==> config.mk <==
export PLATFORM = asap7
export DESIGN_NAME = servo_pulse_decoder
export DESIGN_NICKNAME = d
export VERILOG_FILES = /design/src/rtl/servo_pkg.sv /design/src/rtl/pwm_in_sync.sv /design/src/rtl/servo_pulse_decoder.sv
export SDC_FILE = /design/constraint.sdc
export NUM_CORES = 1
export LEC_CHECK = 0
export ABC_AREA = 1
export CAP_MARGIN = 20
export CORE_MARGIN = 2.5
export CORE_UTILIZATION = 45
export CORNER = WC
export DETAILED_ROUTE_END_ITERATION = 6
export DONT_BUFFER_PORTS = 1
export PLACE_DENSITY = 0.72
export SYNTH_ARGS = -nofsm -noshare
export SYNTH_HDL_FRONTEND = slang
export SYNTH_SLANG_ARGS = --single-unit
==> constraint.sdc <==
# times in ps, capacitances in fF
create_clock -name clk -period 493 [get_ports clk]
set_clock_uncertainty 5 [all_clocks]
set_input_delay 73.95 -clock clk [delete_from_list [all_inputs] [get_ports clk]]
set_output_delay 73.95 -clock clk [all_outputs]
set_load 3 [all_outputs]
==> src/rtl/servo_pkg.sv <==
// Timing helpers and state encoding shared by the servo PWM transmit and receive ends.
package servo_pkg;

  localparam int unsigned DEF_CLK_HZ         = 32'd16000000;
  localparam int unsigned DEF_SERVO_HZ       = 32'd50;
  localparam int unsigned DEF_MIN_PULSE_US   = 32'd1000;
  localparam int unsigned DEF_MAX_PULSE_US   = 32'd2000;
  localparam int unsigned DEF_TOL_US         = 32'd100;
  localparam int unsigned DEF_POS_W          = 32'd8;
  localparam int unsigned DEF_TIMEOUT_FRAMES = 32'd3;

  // 64-bit product: us * CLK_HZ overflows 32 bits at realistic clock rates.
  function automatic int unsigned us_to_ticks(input int unsigned us, input int unsigned clk_hz);
    longint unsigned prod;
    prod = 64'(us) * 64'(clk_hz);
    return 32'(prod / 64'd1000000);
  endfunction

  localparam int unsigned FRAME_TICKS = DEF_CLK_HZ / DEF_SERVO_HZ;

  typedef enum logic [1:0] {
    ST_ARM  = 2'd0,
    ST_IDLE = 2'd1,
    ST_HIGH = 2'd2
  } dec_state_e;

endpackage

==> src/rtl/pwm_in_sync.sv <==
// Brings the asynchronous servo pin into the clock domain and flags its edges.
module pwm_in_sync (
  input  logic clk,
  input  logic rst_n,
  input  logic pwm_i,
  output logic s_o,
  output logic rise_o,
  output logic fall_o
);

  logic sync1_q;
  logic sync2_q;
  logic s_dly_q;

  // Two-flop synchronizer followed by a one-cycle delay for edge detection
  always_ff @(posedge clk) begin
    if (!rst_n) begin
      sync1_q <= 1'b0;
      sync2_q <= 1'b0;
      s_dly_q <= 1'b0;
    end else begin
      sync1_q <= pwm_i;
      sync2_q <= sync1_q;
      s_dly_q <= sync2_q;
    end
  end

  assign s_o    = sync2_q;
  assign rise_o = sync2_q & ~s_dly_q;
  assign fall_o = ~sync2_q & s_dly_q;

endmodule

==> src/rtl/servo_pulse_decoder.sv <==
// Measures servo pulse high time and converts it to a position without a divider;
// flags out-of-range pulses and loss of signal.
module servo_pulse_decoder
  import servo_pkg::*;
#(
  parameter int unsigned CLK_HZ         = DEF_CLK_HZ,
  parameter int unsigned SERVO_HZ       = DEF_SERVO_HZ,
  parameter int unsigned MIN_PULSE_US   = DEF_MIN_PULSE_US,
  parameter int unsigned MAX_PULSE_US   = DEF_MAX_PULSE_US,
  parameter int unsigned TOL_US         = DEF_TOL_US,
  parameter int unsigned POS_W          = DEF_POS_W,
  parameter int unsigned TIMEOUT_FRAMES = DEF_TIMEOUT_FRAMES
) (
  input  logic             clk,
  input  logic             rst_n,
  input  logic             pwm_in,
  output logic [POS_W-1:0] position,
  output logic             pos_valid,
  output logic             out_of_range,
  output logic             signal_lost
);

  localparam int unsigned MIN_T     = us_to_ticks(MIN_PULSE_US, CLK_HZ);
  localparam int unsigned MAX_T     = us_to_ticks(MAX_PULSE_US, CLK_HZ);
  localparam int unsigned TOL_T     = us_to_ticks(TOL_US, CLK_HZ);
  localparam int unsigned RANGE_T   = MAX_T - MIN_T;
  localparam int unsigned FRAME_T   = CLK_HZ / SERVO_HZ;
  localparam int unsigned TIMEOUT_T = TIMEOUT_FRAMES * FRAME_T;

  localparam int W_W = $clog2(MAX_T + TOL_T + 2);
  localparam int P_W = $clog2(TIMEOUT_T + 1);
  localparam int A_W = $clog2(RANGE_T + (2 ** POS_W));

  localparam logic [W_W-1:0]   MIN_W   = W_W'(MIN_T);
  localparam logic [W_W-1:0]   MAX_W   = W_W'(MAX_T);
  localparam logic [W_W-1:0]   LO_W    = W_W'(MIN_T - TOL_T);
  localparam logic [W_W-1:0]   HI_W    = W_W'(MAX_T + TOL_T);
  localparam logic [W_W-1:0]   SAT_W   = W_W'(MAX_T + TOL_T + 1);
  localparam logic [A_W-1:0]   RANGE_A = A_W'(RANGE_T);
  localparam logic [A_W-1:0]   STEP_A  = A_W'((2 ** POS_W) - 1);
  localparam logic [P_W-1:0]   TMO_P   = P_W'(TIMEOUT_T);
  localparam logic [POS_W-1:0] FULL_P  = {POS_W{1'b1}};

  logic s_s;
  logic rise_s;
  logic fall_s;

  pwm_in_sync u_sync (
    .clk    (clk),
    .rst_n  (rst_n),
    .pwm_i  (pwm_in),
    .s_o    (s_s),
    .rise_o (rise_s),
    .fall_o (fall_s)
  );

  dec_state_e       state_q;
  logic [1:0]       arm_cnt_q;
  logic [W_W-1:0]   width_q,   width_d;
  logic [A_W-1:0]   acc_q,     acc_d;
  logic [POS_W-1:0] pos_cnt_q, pos_cnt_d;
  logic [P_W-1:0]   period_q,  period_d;
  logic [POS_W-1:0] position_q;
  logic             pos_valid_q;
  logic             oor_q;
  logic             lost_q;
  logic [A_W-1:0]   acc_sum_s;
  logic             in_window_s;
  logic             below_min_s;
  logic             eval_ok_s;

  // Next-state for width, scaler and period counters plus pulse classification
  always_comb begin
    width_d     = width_q;
    acc_d       = acc_q;
    pos_cnt_d   = pos_cnt_q;
    period_d    = period_q;
    acc_sum_s   = acc_q + STEP_A;
    in_window_s = (width_q >= LO_W) && (width_q <= HI_W);
    below_min_s = (width_q < MIN_W);
    eval_ok_s   = (state_q == ST_HIGH) && fall_s && in_window_s;

    if (width_q != SAT_W) begin
      width_d = width_q + 1'b1;
    end else begin
      width_d = width_q;
    end

    // Each tick inside [MIN_T, MAX_T) adds (2^POS_W-1)/RANGE of a position step.
    if ((width_q >= MIN_W) && (width_q < MAX_W)) begin
      if (acc_sum_s >= RANGE_A) begin
        acc_d     = acc_sum_s - RANGE_A;
        pos_cnt_d = (pos_cnt_q == FULL_P) ? pos_cnt_q : pos_cnt_q + 1'b1;
      end else begin
        acc_d     = acc_sum_s;
        pos_cnt_d = pos_cnt_q;
      end
    end else begin
      acc_d     = acc_q;
      pos_cnt_d = pos_cnt_q;
    end

    if (rise_s) begin
      period_d = {P_W{1'b0}};
    end else if (period_q == TMO_P) begin
      period_d = period_q;
    end else begin
      period_d = period_q + 1'b1;
    end
  end

  // Decoder FSM, counters and registered outputs
  always_ff @(posedge clk) begin
    if (!rst_n) begin
      state_q     <= ST_ARM;
      arm_cnt_q   <= 2'd0;
      width_q     <= {W_W{1'b0}};
      acc_q       <= {A_W{1'b0}};
      pos_cnt_q   <= {POS_W{1'b0}};
      period_q    <= {P_W{1'b0}};
      position_q  <= {POS_W{1'b0}};
      pos_valid_q <= 1'b0;
      oor_q       <= 1'b0;
      lost_q      <= 1'b0;
    end else begin
      pos_valid_q <= 1'b0;
      oor_q       <= 1'b0;
      case (state_q)
        // Synchronizer restarts from 0, so s must stay low long enough to reflect the pin.
        ST_ARM: begin
          if (s_s) begin
            arm_cnt_q <= 2'd0;
          end else if (arm_cnt_q == 2'd2) begin
            arm_cnt_q <= 2'd0;
            state_q   <= ST_IDLE;
          end else begin
            arm_cnt_q <= arm_cnt_q + 2'd1;
          end
        end
        ST_IDLE: begin
          if (rise_s) begin
            state_q   <= ST_HIGH;
            width_q   <= {{(W_W-1){1'b0}}, 1'b1};
            acc_q     <= {A_W{1'b0}};
            pos_cnt_q <= {POS_W{1'b0}};
          end
        end
        ST_HIGH: begin
          if (fall_s) begin
            state_q <= ST_IDLE;
            if (in_window_s) begin
              position_q  <= below_min_s ? {POS_W{1'b0}} : pos_cnt_q;
              pos_valid_q <= 1'b1;
            end else begin
              oor_q <= 1'b1;
            end
          end else begin
            width_q   <= width_d;
            acc_q     <= acc_d;
            pos_cnt_q <= pos_cnt_d;
          end
        end
        default: begin
          state_q <= ST_ARM;
        end
      endcase

      period_q <= period_d;
      if (eval_ok_s) begin
        lost_q <= 1'b0;
      end else if (period_q == TMO_P) begin
        lost_q <= 1'b1;
      end
    end
  end

  assign position     = position_q;
  assign pos_valid    = pos_valid_q;
  assign out_of_range = oor_q;
  assign signal_lost  = lost_q;

endmodule
==> impl_metrics.yaml, run 1 <==
run_status:
  status: "finished, final reports clean"
cells_and_area:
  layout_commonest_cell: "INVx1"
  nets: 570
  final_layout_size_suffix_gt1_share_pct: 23.6
  area_delta_synth_final_pct: 11.9
  num_antenna_cells: 0
  layout_common_cells: "INVx1, DFFHQNx1, NAND2x1"
  final_cells: 656
global_route:
  grt_overflow: 0
  m3_usage_pct: 9.04
  grt_pass1_wl_um: 1710
  use_m4_pct: 1.21
  gr-usage-m2_pct: 10.1
  grt.busiest_layer: "M2"
  grt_usage_pct: 4.54
  grt_max_degree: 20
  first_global_vias: 3919
worst_setup_path:
  worst-path-max-fanout: 8
  crit_required_ps: 556
  crit_type: "register to register"
  critical_path_arrival_ps: 539
  startpoint_type: "register"
  crit_path_end_kind: "register"
timing:
  tightestPinTransition_ps: 189
  final_max_slew_viol_count: 0
  period_minus_slack_ps: 476
  fin_crit_sh_pct: 96.5
  fmaxAchievable_mhz: 2100
  timing.setup.tns_ps: 0
  slew_headroom_pct: 41.0
  hold_violations: 0
  setup_violations: 0
cts:
  cts_buffers: 9
  clock_path_buffers: 2
  cts.sinks: 76
  root_buffer: "BUFx4"
  path_clk_slew_ps: 37
  clk_latency_ps: 94
  cts_tree: "built"
  htree_levels: 3
route:
  viasPerCell: 6.22
  dr.pass1.iters: 2
  drc_errors: 0
  vias: 4081
  routed_wl_um: 1020
  first_iter_violations: 49
  postRouteAntennaNets: 0
  routedWlPerCell_um: 1.55
die:
  dieWidth_um: 16.8
  rows: 42
  ios: 14
  die-area_um2: 282
  core_um2: 133
  start_util_pct: 47.2
  dieHeight_um: 16.8
power:
  p_leak_uw: 0.906
  finalPower_uw: 335
  ir_drop_mv: 2.09
  power_density_mw_per_mm2: 4780
worst_hold_path:
  min_path_type: "input port to register"
placed_design:
  place_inst: 627
  hpwlAfterDp_um: 767
  portBuffers: 0
  place_congestion: 0.529
logic_synthesis:
  syn_nets: 528
  synth_ff_type: "DFFHQNx1"
  synth_compound_area_share_pct: 18.8
  ys_warn_count: 1
  synth_fa_ha_area_share_pct: 0
  synth_comb_area_leader: "simple AND/OR/NAND/NOR gates"
  ys_seq_elements: 76
  synthDistinctLibCells: 27
  async_flop_share_pct: 0
  syn_inst: 525
  ys_seq_area_share_pct: 35.4
  syn_area_per_cell_um2: 0.119
  synth-xor-area-share_pct: 2.56
  synth-simple-area-share_pct: 35.3
  synth_area_um2: 62.7
run:
  drv_cap: 0
==> cell type report <==
type	instances	area (µm²)
tap	84	2.45
timing repair buffer	42	3.16
clock inverter	2	0.175
sequential	76	22.2
inverter	93	4.18
multi-input combinational	345	35.6
clock buffer	14	2.32
fill	657	62.8
==> state kept, by name, summed over array words and instances, names as in the netlist <==
signal          cells
u_sync.s_dly_q      1
state_q             2
pos_cnt_q           8
u_sync.sync1_q      1
signal_lost         1
u_sync.s_o          1
period_q           20
out_of_range        1
arm_cnt_q           2
pos_valid           1
position            8
acc_q              14
width_q            16
==> report_power, final <==
group / internal, µW / switching [µW] / total [µW]
combinational: 24.2 / 30.5 / 55.4
clock: 75.3 / 52.0 / 127
sequential: 150 / 2.47 / 152
total: 249 / 85.0 / 335
==> worst max-delay path, stage by stage (launching register included) <==
cell	delay, ps
DFFHQNx1	96
NAND2x1	40
NOR2x2	32
NAND2x2	39
INVx3	26
NOR2x2	29
INVx2	16
NAND3x1	31
NOR2x2	28
AOI21x1	24
BUFx6f	40
OAI21x1	19
AOI21x1	21
==> routing by layer <==
metal,routed length (µm),part of all wire (%)
M2,426,42
M5,22,2.2
M6,0,0
M7,0,0
M3,512,50
M4,55,5.4
==> through the flow <==
stage / instance area [µm²] / hold slack, ps / util, % / setup slack, ps
after floorplan: 62.7 / 66.7 / - / 2.41
after CTS: 69.4 / 5.27 / 52.2 / 0.888
after detailed placement: 66.4 / 67.4 / 50.0 / -15.6
after global routing: 70.1 / 1.69 / 52.8 / -4.38
final: 70.1 / 8.63 / 52.8 / 17.4
after global placement: 66.4 / 67.3 / 50.0 / -3.39
==> cells in the mapped netlist, types with 15 or more instances <==
library cell   n  area share (%)
INVx1         91             6.4
DFFHQNx1      76              35
NAND2x1       63             8.8
NOR2x1        51             7.1
AOI21x1       40             7.4
AND3x1        39             5.4
OAI21x1       28             5.2
AND2x2        26             3.6
OA21x2        21             3.4
NAND3x1       17             4.4
AO21x1        15             2.1
==> what timing repair did <==
item,4_1_cts,5_1_grt
hold buffers,4,0
pin swaps,1,7
setup endpoints to repair,8,19
gates resized for setup,0,5
hold endpoints to repair,9,0
setup buffers,1,8
==> path summary, 6_finish.rpt <==
kind | from | endpoint | slack, ps | cells past startpoint
worst max-delay path | acc_q[2] | pos_cnt_q[2] | 17 | 12
worst min-delay path | rst_n | out_of_range | 9 | 2
worst max register to register | acc_q[2] | pos_cnt_q[2] | 17 | 12
worst min register to register | u_sync.sync1_q | u_sync.s_o | 67 | 1
==> logic make-up (layout without fill, tap and decap cells) <==
logic type,Yosys count,after routing
simple gates,228,228
flops,76,76
buf+inv,104,151
xor+xnor,10,10
compound gates,107,107
(Power assumes the default switching activity.)
==> inputs of run 2 (changes only) <==
--- a/config.mk
+++ b/config.mk
@@ -13,6 +13,7 @@
 export DETAILED_ROUTE_END_ITERATION = 6
 export DONT_BUFFER_PORTS = 1
 export PLACE_DENSITY = 0.72
+export REMOVE_ABC_BUFFERS = 1
 export SYNTH_ARGS = -nofsm -noshare
 export SYNTH_HDL_FRONTEND = slang
 export SYNTH_SLANG_ARGS = --single-unit
==> run 2 against run 1 <==
Critical path depth did not move. Non-clock buffer count is the same. Register-to-register slack hardly changed. Sequential share of layout area increased by 0.41 points. Clock power decreased by 28%. Hold slack improved by 0.90 ps. Setup slack improved by 0.37 ps. Routed wire length increased by 0.98%. Global-route usage is 0.051 points higher. Die area stayed put. Combinational power down 0.9%.
==> impl_metrics.yaml, run 2 (synthesis results as in run 1) <==
cts:
  clock_path_buffers: 2
  cts_tree: "built"
  clk_latency_ps: 94
  htree_levels: 3
  path_clk_slew_ps: 34
  cts_buffers: 9
  root_buffer: "BUFx4"
  cts.sinks: 76
route:
  viasPerCell: 6.26
  routed_wl_um: 1030
  dr.pass1.iters: 3
  wl_m2_um: 427
  routedWlPerCell_um: 1.57
  first_iter_violations: 62
  vias: 4107
  route.m4.wl_um: 72
  postRouteAntennaNets: 0
  drc_errors: 0
  m3RoutedLength_um: 507
cells_and_area:
  layout_commonest_cell: "INVx1"
  largest_reg_flops: 20
  num_antenna_cells: 0
  layout_common_cells: "INVx1, DFFHQNx1, NAND2x1"
  area_delta_synth_final_pct: 10.4
  largestRegisters: "period_q x20, width_q x16, acc_q x14"
  largest-register: "period_q"
  nets: 570
  final_layout_size_suffix_gt1_share_pct: 23.1
global_route:
  grt_overflow: 0
  first_global_vias: 3879
  grt_pass1_wl_um: 1720
  grt_max_degree: 22
  grt_usage_pct: 4.59
placed_design:
  post-place-ws_ps: -28.8
  hpwlAfterDp_um: 770
  portBuffers: 0
  place_congestion: 0.542
power:
  power_density_mw_per_mm2: 4320
  ir_drop_mv: 1.48
  p_leak_uw: 0.886
  finalPower_uw: 299
timing:
  period_minus_slack_ps: 475
  final_max_slew_viol_count: 0
  slew_headroom_pct: 36.6
  timing.setup.tns_ps: 0
  setup_slack_ps: 17.8
  setup_violations: 0
  fin_crit_sh_pct: 96.4
  tightestPinTransition_ps: 203
  hold_violations: 0
  rsz0062_at_grt: "true"
  fmaxAchievable_mhz: 2100
die:
  die-area_um2: 282
  start_util_pct: 47.2
  core_um2: 133
  dieHeight_um: 16.8
  ios: 14
  rows: 42
  dieWidth_um: 16.8
worst_setup_path:
  startpoint_type: "register"
  slowest_delay_ps: 93
  crit_type: "register to register"
  slowest_stage: "DFFHQNx1"
  crit_path_end_kind: "register"
  worst-path-max-fanout: 4
  crit_top_cell: "AOI21x1"
  crit_required_ps: 557
  path_cells: "NAND2x1 -> NOR2x2 -> NAND2x2 -> BUFx3 -> AOI21x1 -> INVx1 -> NAND3x1 -> NOR2x2 -> AOI21x1 -> BUFx3 -> OAI21x1 -> AOI21x1"
  critical_path_arrival_ps: 539
worst_hold_path:
  min_path_type: "input port to register"
run:
  drv_cap: 0
run_status:
  status: "finished, final reports clean"
==> run 2: cell types whose count changed in the layout (fill, tap and decap cells not counted) <==
cell and change:
BUFx2 -2, BUFx3 +3, NAND2x1 +1, BUFx10 -1, INVx2 -2, NAND2x2 -1
BUFx4f +1, INVx1 +2, INVx5 -1, BUFx24 -2, INVx3 +2
==> run 2: critical path: cells and delay by family (launching register included) <==
family | cells | cell delay, ps
flip-flops | 1 | 93
AND/OR/NAND/NOR | 5 | 150
buffers and inverters | 3 | 105
AO/OA/AOI/OAI | 4 | 97
==> run 2: area by class of cell <==
cell class	count	area, µm²
fillers	694	63.7
multi-input cells	345	35.6
flip-flops and latches	76	22.2
inverters	93	4.16
repair buffers	42	3.21
well taps	84	2.45
clock buffers	13	1.43
clock inverters	3	0.219
==> run 2: stage by stage <==
step	hold WS [ps]	instances	utilization [%]	cell area [µm²]
2_1_floorplan	66.7	514	-	61.8
3_3_place_gp	68.2	624	49.8	66.2
3_5_place_dp	68.3	624	49.8	66.2
4_1_cts	1.11	649	51.7	68.7
5_1_grt	2.24	656	52.1	69.2
6_report	9.53	656	52.1	69.2
==> run 2: final timing paths <==
check	startpoint	end	slack, ps	cells past startpoint
setup / recovery	acc_q[2]	pos_cnt_q[7]	18	12
hold reg to reg	u_sync.sync1_q	u_sync.s_o	68	1
setup reg to reg	acc_q[2]	pos_cnt_q[7]	18	12
hold / removal	rst_n	out_of_range	10	2
==> run 2: timing repair <==
| item | 4_1_cts | 5_1_grt |
|---|---|---|
| endpoints found under the hold margin | 8 | 7 |
| endpoints found under the setup margin | 13 | 13 |
| setup buffers | 6 | 6 |
| gates resized for setup | 1 | 2 |
| hold buffers | 3 | 1 |
| pin swaps | 4 | 9 |
==> run 2: metal layers <==
metal / GRT usage, % / share of wire [%]
M2: 10.4 / 42
M3: 9.05 / 49
M4: 1.32 / 7.0
M5: 1.46 / 1.9
M6: 0 / 0
M7: 0 / 0
==> run 2: where the power goes <==
| part | switching (µW) | internal (µW) | total [µW] | leakage, µW |
|---|---|---|---|---|
| Clock | 50.0 | 41.5 | 91.6 | 0.0270 |
| Sequential | 2.59 | 150 | 153 | 0.192 |
| Combinational | 30.2 | 24.0 | 54.9 | 0.667 |
| Total | 82.8 | 215 | 299 | 0.886 |
